--- src/rtl/mips_multicycle_ctrl.sv ---
// ============================================================================
// Module  : mips_multicycle_ctrl
// Brief   : Main control FSM for a multicycle MIPS datapath with a unified,
//           variable-latency memory port.
// Revision: 1.0
// ============================================================================
`default_nettype none

module mips_multicycle_ctrl #(
    parameter int STATE_W = 4
) (
    input  logic               clk,
    input  logic               rst,
    input  logic [5:0]         opcode,
    input  logic [5:0]         funct,
    input  logic               mem_ready,
    output logic               mem_req,
    output logic               mem_write,
    output logic               i_or_d,
    output logic               ir_write,
    output logic               pc_write,
    output logic               branch,
    output logic [1:0]         pc_src,
    output logic               alu_src_a,
    output logic [1:0]         alu_src_b,
    output logic [2:0]         alu_control,
    output logic               reg_write,
    output logic               reg_dst,
    output logic               mem_to_reg,
    output logic               illegal_instr,
    output logic [STATE_W-1:0] state
);

    localparam logic [3:0] S_FETCH   = 4'd0;
    localparam logic [3:0] S_DECODE  = 4'd1;
    localparam logic [3:0] S_MEMADR  = 4'd2;
    localparam logic [3:0] S_MEMRD   = 4'd3;
    localparam logic [3:0] S_MEMWB   = 4'd4;
    localparam logic [3:0] S_MEMWR   = 4'd5;
    localparam logic [3:0] S_EXECUTE = 4'd6;
    localparam logic [3:0] S_ALUWB   = 4'd7;
    localparam logic [3:0] S_BRANCH  = 4'd8;
    localparam logic [3:0] S_ADDIEX  = 4'd9;
    localparam logic [3:0] S_ADDIWB  = 4'd10;
    localparam logic [3:0] S_JUMP    = 4'd11;

    localparam logic [5:0] OP_RTYPE = 6'b000000;
    localparam logic [5:0] OP_LW    = 6'b100011;
    localparam logic [5:0] OP_SW    = 6'b101011;
    localparam logic [5:0] OP_BEQ   = 6'b000100;
    localparam logic [5:0] OP_ADDI  = 6'b001000;
    localparam logic [5:0] OP_J     = 6'b000010;

    localparam logic [5:0] FN_ADD = 6'b100000;
    localparam logic [5:0] FN_SUB = 6'b100010;
    localparam logic [5:0] FN_AND = 6'b100100;
    localparam logic [5:0] FN_OR  = 6'b100101;
    localparam logic [5:0] FN_SLT = 6'b101010;

    localparam logic [2:0] ALU_AND = 3'b000;
    localparam logic [2:0] ALU_OR  = 3'b001;
    localparam logic [2:0] ALU_ADD = 3'b010;
    localparam logic [2:0] ALU_SUB = 3'b110;
    localparam logic [2:0] ALU_SLT = 3'b111;

    logic [3:0] state_q;
    logic [3:0] state_d;

    always_ff @(posedge clk) begin
        if (rst) begin
            state_q <= S_FETCH;
        end else begin
            state_q <= state_d;
        end
    end

    always_comb begin
        state_d       = S_FETCH;
        mem_req       = 1'b0;
        mem_write     = 1'b0;
        i_or_d        = 1'b0;
        ir_write      = 1'b0;
        pc_write      = 1'b0;
        branch        = 1'b0;
        pc_src        = 2'b00;
        alu_src_a     = 1'b0;
        alu_src_b     = 2'b00;
        alu_control   = 3'b000;
        reg_write     = 1'b0;
        reg_dst       = 1'b0;
        mem_to_reg    = 1'b0;
        illegal_instr = 1'b0;

        case (state_q)
            S_FETCH: begin
                mem_req     = 1'b1;
                alu_src_b   = 2'b01;
                alu_control = ALU_ADD;
                ir_write    = mem_ready;
                pc_write    = mem_ready;
                state_d     = mem_ready ? S_DECODE : S_FETCH;
            end
            S_DECODE: begin
                // Branch target precomputed here so BRANCH only needs the compare.
                alu_src_b   = 2'b11;
                alu_control = ALU_ADD;
                case (opcode)
                    OP_LW, OP_SW: state_d = S_MEMADR;
                    OP_RTYPE:     state_d = S_EXECUTE;
                    OP_BEQ:       state_d = S_BRANCH;
                    OP_ADDI:      state_d = S_ADDIEX;
                    OP_J:         state_d = S_JUMP;
                    default: begin
                        state_d       = S_FETCH;
                        illegal_instr = 1'b1;
                    end
                endcase
            end
            S_MEMADR: begin
                alu_src_a   = 1'b1;
                alu_src_b   = 2'b10;
                alu_control = ALU_ADD;
                state_d     = (opcode == OP_LW) ? S_MEMRD : S_MEMWR;
            end
            S_MEMRD: begin
                mem_req = 1'b1;
                i_or_d  = 1'b1;
                state_d = mem_ready ? S_MEMWB : S_MEMRD;
            end
            S_MEMWB: begin
                reg_write  = 1'b1;
                mem_to_reg = 1'b1;
            end
            S_MEMWR: begin
                mem_req   = 1'b1;
                mem_write = 1'b1;
                i_or_d    = 1'b1;
                state_d   = mem_ready ? S_FETCH : S_MEMWR;
            end
            S_EXECUTE: begin
                alu_src_a = 1'b1;
                state_d   = S_ALUWB;
                case (funct)
                    FN_ADD:  alu_control = ALU_ADD;
                    FN_SUB:  alu_control = ALU_SUB;
                    FN_AND:  alu_control = ALU_AND;
                    FN_OR:   alu_control = ALU_OR;
                    FN_SLT:  alu_control = ALU_SLT;
                    default: begin
                        alu_control   = ALU_ADD;
                        illegal_instr = 1'b1;
                    end
                endcase
            end
            S_ALUWB: begin
                reg_write = 1'b1;
                reg_dst   = 1'b1;
            end
            S_BRANCH: begin
                alu_src_a   = 1'b1;
                alu_control = ALU_SUB;
                branch      = 1'b1;
                pc_src      = 2'b01;
            end
            S_ADDIEX: begin
                alu_src_a   = 1'b1;
                alu_src_b   = 2'b10;
                alu_control = ALU_ADD;
                state_d     = S_ADDIWB;
            end
            S_ADDIWB: begin
                reg_write = 1'b1;
            end
            S_JUMP: begin
                pc_write = 1'b1;
                pc_src   = 2'b10;
            end
            default: begin
                state_d = S_FETCH;
            end
        endcase

        // Reset cycle must never leak a write enable or memory request.
        if (rst) begin
            mem_req       = 1'b0;
            mem_write     = 1'b0;
            i_or_d        = 1'b0;
            ir_write      = 1'b0;
            pc_write      = 1'b0;
            branch        = 1'b0;
            pc_src        = 2'b00;
            alu_src_a     = 1'b0;
            alu_src_b     = 2'b00;
            alu_control   = 3'b000;
            reg_write     = 1'b0;
            reg_dst       = 1'b0;
            mem_to_reg    = 1'b0;
            illegal_instr = 1'b0;
        end
    end

    assign state = STATE_W'(state_q);

endmodule

`default_nettype wire

--- config.mk ---
export PLATFORM = ihp-sg13g2
export DESIGN_NAME = mips_multicycle_ctrl
export DESIGN_NICKNAME = d
export VERILOG_FILES = /design/src/rtl/mips_multicycle_ctrl.sv
export SDC_FILE = /design/constraint.sdc
export NUM_CORES = 1
export LEC_CHECK = 0
export BUFFER_PORTS_ARGS = -buffer_cell sg13g2_buf_2
export CAP_MARGIN = 15
export CORE_AREA = 22 22 85 88
export DETAILED_ROUTE_END_ITERATION = 7
export DIE_AREA = 0 0 107 110
export GPL_TIMING_DRIVEN = 0
export SYNTH_ARGS = -nofsm -noshare
export SYNTH_HDL_FRONTEND = slang
export SYNTH_SLANG_ARGS = --single-unit
--- constraint.sdc ---
create_clock -name clk -period 0.85 [get_ports clk]
set_input_delay 0.1275 -clock clk [delete_from_list [all_inputs] [get_ports clk]]
set_output_delay 0.1275 -clock clk [all_outputs]
set_load 0.03 [all_outputs]
After elaboration in Yosys (flattened, before gate mapping)

Index checks and enable logic that the tools add are counted.

$lt $le $gt $ge: 0
Div/mod/pow operators: 0
Shifts and indexed selects: 0
$add $sub $neg: 0
Equality and inequality tests: 21
Multiplexer cells: 37
$mul: 0
Reductions and logical operators: 11
Bitwise operators: 0

Operators by type and width:

| operator                                            | count |
|---|---|
| equality test 6 bit, second input constant          | 7 |
| one-hot mux 4 bit (7 select lines)                  | 1 |
| two-way mux 1 bit                                   | 23 |
| one-hot mux 4 bit (5 select lines)                  | 1 |
| equality test 4 x 3 -> 1 bit, second input constant | 4 |
| equality test 4 bit, second input constant          | 4 |
| two-way mux 3 bit                                   | 4 |
| one-hot mux 3 bit (4 select lines)                  | 1 |
| one-hot mux 3 bit (3 select lines)                  | 1 |
| equality test 4 x 2 -> 1 bit, second input constant | 2 |
| OR reduction 4 bit                                  | 2 |
| equality test 6 x 2 -> 1 bit, second input constant | 1 |
| equality test 6 x 3 -> 1 bit, second input constant | 1 |
| equality test 6 x 4 -> 1 bit, second input constant | 1 |
| zero test 6 bit                                     | 1 |
| one-hot mux 2 bit (3 select lines)                  | 1 |
| OR reduction 2 bit                                  | 3 |
| OR reduction 3 bit                                  | 2 |
| OR reduction 6 bit                                  | 1 |
| OR reduction 5 bit                                  | 1 |
| equality test 4 x 1 -> 1 bit, second input constant | 1 |
| zero test 4 bit                                     | 1 |
| two-way mux 2 bit                                   | 2 |
| one-hot mux 1 bit (2 select lines)                  | 2 |
| one-hot mux 2 bit (2 select lines)                  | 1 |

Bits in writable memories: 0
Bits in latches: 0
Output and inout bits: 22
Input port bits: 15
Word-level logic and storage cells: 70
Bits in read-only memories: 0
Register bits after elaboration: 4
Memories kept: 0

Logic depth before layout (Yosys ltp)

Gate-level depths: netlist of run 1.

Depth in word-level cells: 5
Gate-level depth with buffers: 5
Depth with buffers taken out: 4

Worst setup path before layout of run 1

No wires, ideal clock.

Path kind: reg-to-output
From: register state_q[0] (netlist: state[0])
To: output port alu_control[2]
Required time: 0.722 ns
Data arrival time: 1.033 ns
Path slack: -0.310 ns
Stages on the path, launching flop included: 5
Path buffers: 2
Cell sequence: dfrbpq_1 buf_2 buf_2 nor4_2 a21o_1

Word-level cells in the longest chain between the ends: 4
Elaborated cells on any way between the ends: 9
Those cells by class: 5 x eq/ne; 2 x mux; 2 x reduce/logical

Ends and longest elaborated chain:

| item                                                       | line | text |
|---|---|---|
| start: declaration                                         | 66   | `logic [3:0] state_q;` |
| start signal: assignment                                   | 73   | `state_q <= state_d;` |
| equality test 4 x 1 -> 1 bit, or another cell as far along | 94   | `case (state_q)` |
| OR reduction 4 bit (no line)                               | --   |  |
| one-hot mux 3 bit (3 select lines) (*)                     | 94   |  |
| two-way mux 3 bit (*)                                      | 184  | `if (rst) begin` |
| end: declaration                                           | 26   | `output logic [2:0] alu_control,` |

Mark *: on every way between the ends. The rest lies on a longest branch, timed or not.

Final worst setup path of run 1

From: register state_q[3] (netlist: state[3])
To: output port mem_to_reg

Word-level cells in the longest chain between the ends: 3

Ends and longest elaborated chain:

| item                         | line | text |
|---|---|---|
| equality test 4 x 3 -> 1 bit | 94   |  |
| two-way mux 1 bit            | 94   |  |
| two-way mux 1 bit            | 184  |  |
| end: declaration             | 29   | `output logic mem_to_reg,` |

Every way passes these cells.

==> results.sh, run 1 <==
export IMPL_outcome="complete, but fails checks"
export IMPL_violations="negative setup slack"
export IMPL_cp_max_fo=5
export IMPL_min_period_ns=1.15
export IMPL_period_share=1.36
export IMPL_finalWirelength_um=5360
export IMPL_crit_type="reg2out"
export IMPL_reg2reg_to="state[1]$_SDFF_PP0_"
export IMPL_synth_area_sq_um=1260
export IMPL_cts_root_buffer="buf_2"
export IMPL_grt_overflow_total=0
export IMPL_syn_avg_cell_area_sq_um=11.5
export IMPL_reg2reg_slack_ns=-0.12
export IMPL_wl_per_cell_um=28.5
export IMPL_nNetsFinal=205
export IMPL_drcViolationCount=0
export IMPL_path_depth=6
export IMPL_n_antenna_cell=0
export IMPL_hold_buffers=0
export IMPL_power_density_nw_per_um2=248
export IMPL_fp_coreArea_sq_um=4040
export IMPL_grt_pass1_wl_um=7350
export IMPL_syn2layout_area_growth_pct=107
export IMPL_tritoncts="done"
export IMPL_synthTopCellsByArea="dfrbpq_1 (15%), a21oi_1 (6.5%), nand2b_1 (6.5%)"
export IMPL_drt_vias_per_instance=6.22
export IMPL_die_h_um=110
export IMPL_crit_required_ns=0.72
export IMPL_synth_distinct_cells=32
export IMPL_synth_top_area_share=0.155
export IMPL_largest_reg_flops=4
export IMPL_worstMarginPinSlew_ns=0.239
export IMPL_io_buffers=36
export IMPL_setup_viol=21
export IMPL_drt_pass1_iterations=4
export IMPL_htree_levels=1
export IMPL_ys_seq_elements=4
export IMPL_drt_iter0_markers=125
export IMPL_drv_fanout=0
export IMPL_p_leak_nw=124
export IMPL_cp_end_kind="output pin"
export IMPL_grt_busiest_layer="Metal2"
export IMPL_cap_viol_max_count=0
export IMPL_drive_above_1_share=0.521
export IMPL_synth_top_area_cell="dfrbpq_1"
export IMPL_yosys_warnings=1
export IMPL_grt_pass1_vias=1090
export IMPL_grt_max_degree=9
export IMPL_die_w_um=107
export IMPL_slowest_stage="dfrbpq_2"
export IMPL_grtUsageTotal=0.0576
export IMPL_rsz0062_at_grt="true"
export IMPL_fin_skew_ns=0.00498
export IMPL_synthCells=110
export IMPL_hold_class="in2reg"
export IMPL_max_stage_delay_ns=0.21
export IMPL_arrival_ns=1.03
export IMPL_cp_endpoint="mem_to_reg"
export IMPL_place_congestion=0.504
export IMPL_io_pins=37
export IMPL_n_tap_cell=0
export IMPL_via_count=1170
export IMPL_holdWs_ns=0.273
export IMPL_r2r_start="state[1]$_SDFF_PP0_"
export IMPL_cts_sinks=4
export IMPL_reg2regPathDepth=7
export IMPL_grt_util_metal2=0.157
export IMPL_cts_buffers_inserted=3
export IMPL_max_clock_path_buffers=2
export IMPL_metal4_usage=0.00408
export IMPL_power_w=0.000650
export IMPL_postRouteAntennaNets=0
export IMPL_crit_family="simple AND/OR/NAND/NOR gates"
export IMPL_cp_cell_sequence="buf_16 > nand2b_2 > buf_1 > or2_2 > nor3_2 > buf_8"
export IMPL_use_metal3=0.0787
export IMPL_clkTransAtPathRegs_ns=0.03
export IMPL_finalHoldViolations=0
export IMPL_clk_latency_ns=0.14
export IMPL_path_buf_inv=3
export IMPL_crit_path_start_kind="flip-flop"
export IMPL_seq_area_frac_synth=0.155
export IMPL_final_setup_worst_slack_ns=-0.304
export IMPL_peakVddDrop_v=0.00156
export IMPL_fp_row_count=17
export IMPL_start_util=0.313
export IMPL_maxSlewHeadroom=0.905
export IMPL_pre_cts_ws_ns=-0.323
export IMPL_cp_startpoint="state[3]$_SDFF_PP0_"
export IMPL_dp_hpwl_um=3140
export IMPL_grt_antenna_before_repair=0
export IMPL_dieArea_sq_um=11800
export IMPL_drv_slew=0
export IMPL_clock_fmax_mhz=867
==> placed cells by master (no fill, tap or decap), types with 2 or more instances in the layout <==
cell,instances
nand2b_1,7
tiehi,4
a21oi_2,3
or3_1,3
o21ai_1,8
mux2_1,3
nor2b_2,4
a21oi_1,6
nand2_1,5
nand3_1,4
dfrbpq_2,4
xor2_1,2
buf_8,24
or2_1,6
buf_2,30
buf_16,6
nand2b_2,5
nor3_2,5
nor3_1,3
nor2_2,6
nor4_2,4
inv_2,3
nor4_1,3
nor2_1,2
a221oi_1,2
buf_1,22
inv_1,3
==> worst min path at each step <==
| stage | from | to | slack, ns | depth (start not counted) |
|---|---|---|---|---|
| 5_1_grt | rst | state[0]$_SDFF_PP0_ | 0.26 | 3 |
| 6_report | rst | state[0]$_SDFF_PP0_ | 0.27 | 3 |
| 2_1_floorplan | rst | state[2]$_SDFF_PP0_ | 0.27 | 3 |
| 3_3_place_gp | state[3]$_SDFF_PP0_ | state[3]$_SDFF_PP0_ | 0.39 | 3 |
| 3_5_place_dp | opcode[4] | state[3]$_SDFF_PP0_ | 0.41 | 4 |
| 4_1_cts | opcode[4] | state[3]$_SDFF_PP0_ | 0.27 | 4 |
==> area by class of cell <==
type	instances	area, sq um
multi-input combinational	91	1060
buffer	7	178
clock buffer	3	27.2
timing repair buffer	73	1080
tie	4	29.0
inverter	6	38.1
fill	199	1420
sequential	4	203
==> metrics by stage <==
step                area, sq um  setup TNS, ns  std cells  utilization
floorplan                  1420         -0.932        113            -
global placement           1750         -0.941        149        0.433
detailed placement         1790          -4.19        154        0.442
CTS                        2400          -4.06        184        0.595
global route               2620          -5.98        188        0.648
finish                     2620          -4.67        188        0.648
==> worst register-to-register path, stage by stage (launching register included) <==
cell	delay (ns)
dfrbpq_2	0.21
buf_8	0.09
buf_16	0.07
nand2b_2	0.07
buf_1	0.09
buf_1	0.07
a21o_1	0.12
a221oi_1	0.12
==> cells in the mapped netlist, drive strengths merged <==
master and number:
nand2b 12, a21oi 9, buf 8, nor2 8, nor3 8, o21ai 8
nor4 7, or2 7, inv 6, nand2 5, nor2b 5, dfrbpq 4
nand3 4, mux2 3, or3 3, a21o 2, a221oi 2, xor2 2
a22oi 1, and2 1, and3 1, and4 1, nand3b 1, nand4 1
tiehi 1
==> layer usage <==
layer	up-vias	part of all wire	wire [um]
Metal1	541	-	-
Metal2	555	0.53	2850
Metal3	74	0.37	2010
Metal5	-	0	0
Metal4	0	0.095	509
==> cell families after synthesis <==
family                 synth area share
XOR/XNOR                         0.0230
multiplexers                     0.0430
AO/OA/AOI/OAI                     0.174
AND/OR/NAND/NOR                   0.498
buffers and inverters             0.102
other                           0.00574
flip-flops                        0.155
==> repair_timing <==
| item | CTS | global route |
|---|---|---|
| gates resized for setup | 49 | 27 |
| cloned | 0 | 0 |
| setup buffers | 28 | 5 |
| endpoints found under the setup margin | 21 | 22 |
| pin swaps | 20 | 14 |
==> power by group <==
part	switching, W	internal [W]
Sequential	0.00000193	0.000261
Clock	0.0000498	0.0000688
Combinational	0.000126	0.000142
Total	0.000178	0.000471
Note: power is estimated with default switching activity, not from simulation.
==> run 2: changes to the inputs <==
--- a/config.mk
+++ b/config.mk
@@ -7,9 +7,9 @@
 export LEC_CHECK = 0
 export BUFFER_PORTS_ARGS = -buffer_cell sg13g2_buf_2
 export CAP_MARGIN = 15
-export CORE_AREA = 22 22 85 88
+export CORE_AREA = 18 18 81 84
 export DETAILED_ROUTE_END_ITERATION = 7
-export DIE_AREA = 0 0 107 110
+export DIE_AREA = 0 0 99 102
 export GPL_TIMING_DRIVEN = 0
 export SYNTH_ARGS = -nofsm -noshare
 export SYNTH_HDL_FRONTEND = slang
==> results.sh, run 2 (synthesized netlist as in run 1, its figures left out) <==
export IMPL_cp_max_fo=4
export IMPL_cts_buffers_inserted=3
export IMPL_final_common_cell="buf_2"
export IMPL_holdWs_ns=0.268
export IMPL_drt_vias_per_instance=5.68
export IMPL_die_h_um=102
export IMPL_worstMarginPinSlew_ns=0.204
export IMPL_hold_start="opcode[4]"
export IMPL_cap_viol_max_count=0
export IMPL_outcome="complete, but fails checks"
export IMPL_drt_pass1_iterations=4
export IMPL_io_buffers=36
export IMPL_n_tap_cell=0
export IMPL_grtUsageTotal=0.0579
export IMPL_clock_power_share=0.186
export IMPL_netSwitchingFraction=0.268
export IMPL_wl_per_cell_um=25.0
export IMPL_crit_type="reg2out"
export IMPL_pwr_share_seq=0.420
export IMPL_postRouteAntennaNets=0
export IMPL_min_period_ns=1.14
export IMPL_dieArea_sq_um=10100
export IMPL_hold_buffers=0
export IMPL_via_count=1006
export IMPL_drcViolationCount=0
export IMPL_grt_overflow_total=0
export IMPL_clkTransAtPathRegs_ns=0.03
export IMPL_nFillCells=206
export IMPL_cts_sinks=4
export IMPL_finalWirelength_um=4420
export IMPL_period_share=1.34
export IMPL_p_leak_nw=125
export IMPL_drive_above_1_share=0.548
export IMPL_hold_class="in2reg"
export IMPL_peakVddDrop_v=0.00354
export IMPL_reg2reg_slack_ns=-0.08
export IMPL_arrival_ns=1.01
export IMPL_cp_cell_sequence="buf_16 > nand2b_2 > buf_1 > or2_1 > buf_1 > nor2_2 > buf_8"
export IMPL_cp_end_kind="output pin"
export IMPL_start_util=0.315
export IMPL_place_congestion=0.547
export IMPL_fin_skew_ns=0.00313
export IMPL_crit_required_ns=0.72
export IMPL_intPower_w=0.000458
export IMPL_cts_root_buffer="buf_2"
export IMPL_dp_hpwl_um=2930
export IMPL_final_setup_worst_slack_ns=-0.287
export IMPL_final_cell_mix="buf_2 (31), buf_8 (20), buf_1 (11), o21ai_1 (8)"
export IMPL_io_pins=37
export IMPL_grt_pass1_wl_um=6450
export IMPL_setup_viol=21
export IMPL_drv_slew=0
export IMPL_cp_startpoint="state[3]$_SDFF_PP0_"
export IMPL_grt_pass1_vias=954
export IMPL_syn2layout_area_growth_pct=100
export IMPL_drv_fanout=0
export IMPL_finalHoldViolations=0
export IMPL_power_density_nw_per_um2=247
export IMPL_maxSlewHeadroom=0.919
export IMPL_tritoncts="done"
export IMPL_max_stage_delay_ns=0.20
export IMPL_switchingPower_w=0.000168
export IMPL_htree_levels=1
export IMPL_clk_latency_ns=0.14
export IMPL_drt_iter0_markers=118
export IMPL_nNetsFinal=194
export IMPL_grt_antenna_before_repair=0
export IMPL_cpMostUsedCell="buf_1"
export IMPL_fp_coreArea_sq_um=4010
export IMPL_violations="negative setup slack"
export IMPL_grt_max_degree=9
export IMPL_rsz0062_at_grt="true"
export IMPL_slowest_stage="dfrbpq_2"
export IMPL_clock_fmax_mhz=879
export IMPL_die_w_um=99
export IMPL_tns_ns=-4.35
export IMPL_r2r_start="state[1]$_SDFF_PP0_"
export IMPL_max_clock_path_buffers=2
export IMPL_comb_power_share=0.395
export IMPL_n_antenna_cell=0
export IMPL_crit_path_start_kind="flip-flop"
export IMPL_fp_row_count=17
export IMPL_largest_reg_flops=4
[run 2: critical path, delay by kind of cell, from the launching register on]
kind | cells | cell delay (ns)
AND/OR/NAND/NOR | 3 | 0.33
flip-flops | 1 | 0.20
buffers and inverters | 4 | 0.34
[run 2: path summary, 6_finish.rpt]
path                                       endpoint  cells past startpoint
worst max register to register  state[2]$_SDFF_PP0_                      8
worst max-delay path                        reg_dst                      7
worst min-delay path            state[3]$_SDFF_PP0_                      4
worst min register to register  state[2]$_SDFF_PP0_                      4
[run 2: power groups by stage]
stage,clock (W),combinational (W),sequential (W)
detailed placement,0,0.000187,0.000265
CTS,0.000118,0.000225,0.000263
finish,0.000116,0.000247,0.000263
global route,0.000129,0.000267,0.000263
floorplan,0,0.000113,0.000268
global placement,0,0.000180,0.000265
[run 2: metal layers]
layer	track usage	wire length, um	vias up
Metal1	-	-	522
Metal2	0.169	2750	472
Metal3	0.0728	1610	12
Metal4	0	62	0
Metal5	0	0	-
[run 2: what timing repair did]
action                                 4_1_cts  5_1_grt
endpoints found under the hold margin        0        0
setup buffers                               17        4
resized for setup                           49       25
pin swaps                                   15       15
cloned                                       0        0
setup endpoints to repair                   22       22
[run 2: layout make-up]
class	instances	area (sq um)	share of cell area
Buffer	7	156	0.0616
Multi-Input combinational cell	91	1060	0.417
Tie cell	4	29.0	0.0115
Timing Repair Buffer	62	1010	0.399
Inverter	6	52.6	0.0208
Sequential cell	4	203	0.0802
Clock buffer	3	27.2	0.0107
[run 2: stage by stage]
step	cell area, sq um	power (W)	setup WS, ns	cells	util
floorplan	1420	0.000381	-0.187	113	-
global placement	1750	0.000445	-0.117	149	0.437
detailed placement	1790	0.000452	-0.322	154	0.446
CTS	2320	0.000606	-0.283	173	0.577
global route	2530	0.000658	-0.352	177	0.632
finish	2530	0.000626	-0.287	177	0.632
==> run 3: changes to the inputs <==
--- a/config.mk
+++ b/config.mk
@@ -7,10 +7,13 @@
 export LEC_CHECK = 0
 export BUFFER_PORTS_ARGS = -buffer_cell sg13g2_buf_2
 export CAP_MARGIN = 15
+export CELL_PAD_IN_SITES_DETAIL_PLACEMENT = 0
+export CELL_PAD_IN_SITES_GLOBAL_PLACEMENT = 1
 export CORE_AREA = 18 18 81 84
 export DETAILED_ROUTE_END_ITERATION = 7
 export DIE_AREA = 0 0 99 102
 export GPL_TIMING_DRIVEN = 0
+export PLACE_DENSITY_LB_ADDON = 0.1
 export SYNTH_ARGS = -nofsm -noshare
 export SYNTH_HDL_FRONTEND = slang
 export SYNTH_SLANG_ARGS = --single-unit
==> constraint.sdc (replaced) <==
create_clock -name clk -period 0.85 [get_ports clk]
set_input_delay 0.0425 -clock clk [delete_from_list [all_inputs] [get_ports clk]]
set_output_delay 0.0425 -clock clk [all_outputs]
set_load 0.03 [all_outputs]
==> results.sh, run 3 (synthesized netlist as in run 1, its figures left out) <==
export IMPL_outcome="complete, but fails checks"
export IMPL_violations="negative setup slack"
export IMPL_max_stage_delay_ns=0.19
export IMPL_cp_cell_sequence="buf_1 > buf_8 > inv_4 > nand3b_1 > buf_1 > nor4_2 > buf_2"
export IMPL_crit_path_start_kind="flip-flop"
export IMPL_finalHoldViolations=0
export IMPL_fp_coreArea_sq_um=4010
export IMPL_cpMostUsedCell="buf_1"
export IMPL_worstMarginPinSlew_ns=0.240
export IMPL_grt_antenna_before_repair=0
export IMPL_die_w_um=99
export IMPL_drcViolationCount=0
export IMPL_start_util=0.315
export IMPL_p_leak_nw=130
export IMPL_grt_pass1_vias=1021
export IMPL_dp_hpwl_um=2940
export IMPL_largest_reg_flops=4
export IMPL_grt_overflow_total=0
export IMPL_grtUsageTotal=0.0560
export IMPL_drt_vias_per_instance=5.53
export IMPL_multi_input_area_sq_um=1030
export IMPL_io_pins=37
export IMPL_cts_root_buffer="buf_2"
export IMPL_cap_viol_max_count=0
export IMPL_arrival_ns=0.99
export IMPL_fin_util=0.573
export IMPL_pre_cts_ws_ns=-0.228
export IMPL_min_period_ns=1.03
export IMPL_die_h_um=102
export IMPL_htree_levels=1
export IMPL_drive_above_1_share=0.475
export IMPL_wl_per_cell_um=23.2
export IMPL_seq_area_sq_um=203
export IMPL_clock_fmax_mhz=967
export IMPL_drt_iter0_markers=62
export IMPL_rsz0062_at_grt="true"
export IMPL_maxSlewHeadroom=0.904
export IMPL_hold_class="in2reg"
export IMPL_finalInstanceArea_sq_um=2300
export IMPL_fin_skew_ns=0.000204
export IMPL_finalWirelength_um=4110
export IMPL_nNetsFinal=194
export IMPL_power_w=0.000610
export IMPL_clk_latency_ns=0.13
export IMPL_peakVddDrop_v=0.00218
export IMPL_drt_pass1_iterations=4
export IMPL_cp_max_fo=5
export IMPL_drv_slew=0
export IMPL_postRouteAntennaNets=0
export IMPL_via_count=978
export IMPL_syn2layout_area_growth_pct=81.8
export IMPL_cts_buffers_inserted=3
export IMPL_n_tap_cell=0
export IMPL_cts_sinks=4
export IMPL_final_common_cell="buf_2"
export IMPL_final_setup_worst_slack_ns=-0.184
export IMPL_power_density_nw_per_um2=265
export IMPL_final_cell_mix="buf_2 (35), buf_1 (17), buf_8 (16), nand2b_1 (9)"
export IMPL_dpl_cell_area_sq_um=1760
export IMPL_cp_end_kind="output pin"
export IMPL_tritoncts="done"
export IMPL_period_share=1.22
export IMPL_nFillCells=234
export IMPL_crit_required_ns=0.81
export IMPL_crit_type="reg2out"
export IMPL_place_congestion=0.479
export IMPL_drv_fanout=0
export IMPL_grt_max_degree=9
export IMPL_dieArea_sq_um=10100
export IMPL_io_buffers=36
export IMPL_setup_viol=18
export IMPL_fp_row_count=17
export IMPL_max_clock_path_buffers=2
export IMPL_slowest_stage="dfrbpq_2"
export IMPL_n_antenna_cell=0
export IMPL_clkTransAtPathRegs_ns=0.03
export IMPL_grt_pass1_wl_um=6370
-- run 3: cell count changes in the layout (fill, tap and decap cells not counted), moves of 3 or more --
cell and change:
buf_1 +6, buf_16 -3, buf_2 +4, buf_4 -3, buf_8 -4
-- run 3: repair_timing --
| item | CTS | global route |
|---|---|---|
| gates resized for setup | 43 | 19 |
| setup buffers | 16 | 8 |
| pin swaps | 10 | 10 |
| setup endpoints to repair | 22 | 21 |
| hold buffers | 0 | 0 |
-- run 3: final timing paths --
| check | slack, ns | to | startpoint | depth (start not counted) |
|---|---|---|---|---|
| worst max-delay path | -0.18 | ir_write | state[1]$_SDFF_PP0_ | 7 |
| worst min-delay path | 0.19 | state[3]$_SDFF_PP0_ | opcode[4] | 4 |
| worst max register to register | -0.12 | state[1]$_SDFF_PP0_ | state[1]$_SDFF_PP0_ | 7 |
| worst min register to register | 0.43 | state[3]$_SDFF_PP0_ | state[3]$_SDFF_PP0_ | 3 |
-- run 3: final cells by class --
| cell class | count | area share |
|---|---|---|
| Clock buffer | 3 | 0.0118 |
| Tie cell | 4 | 0.0126 |
| Inverter | 6 | 0.0174 |
| Multi-Input combinational cell | 91 | 0.447 |
| Buffer | 6 | 0.0576 |
| Sequential cell | 4 | 0.0884 |
| Timing Repair Buffer | 63 | 0.365 |
-- run 3: through the flow --
| step | hold WS, ns | TNS [ns] | instances |
|---|---|---|---|
| floorplan | 0.144 | -0.317 | 113 |
| global placement | 0.317 | -0.115 | 149 |
| detailed placement | 0.311 | -2.52 | 154 |
| CTS | 0.173 | -2.35 | 172 |
| global route | 0.215 | -3.48 | 177 |
| finish | 0.187 | -2.35 | 177 |
-- run 3: worst max-delay path: cells and delay by family, from the launching register on --
| kind | cells | cell delay, ns |
|---|---|---|
| buffers and inverters | 5 | 0.46 |
| flip-flops | 1 | 0.19 |
| AND/OR/NAND/NOR | 2 | 0.20 |
-- run 3: per-layer routing --
metal   vias to the layer above  track usage  wire length [um]
Metal1                      520            -                 -
Metal2                      449        0.142              2310
Metal4                        0            0                24
Metal3                        9       0.0877              1770
Metal5                        -            0                 0
-- run 3: where the power goes --
| part | total, W | internal [W] | switching (W) |
|---|---|---|---|
| logic | 0.000233 | 0.000118 | 0.000115 |
| registers | 0.000263 | 0.000261 | 0.00000193 |
| clock network | 0.000114 | 0.0000687 | 0.0000449 |
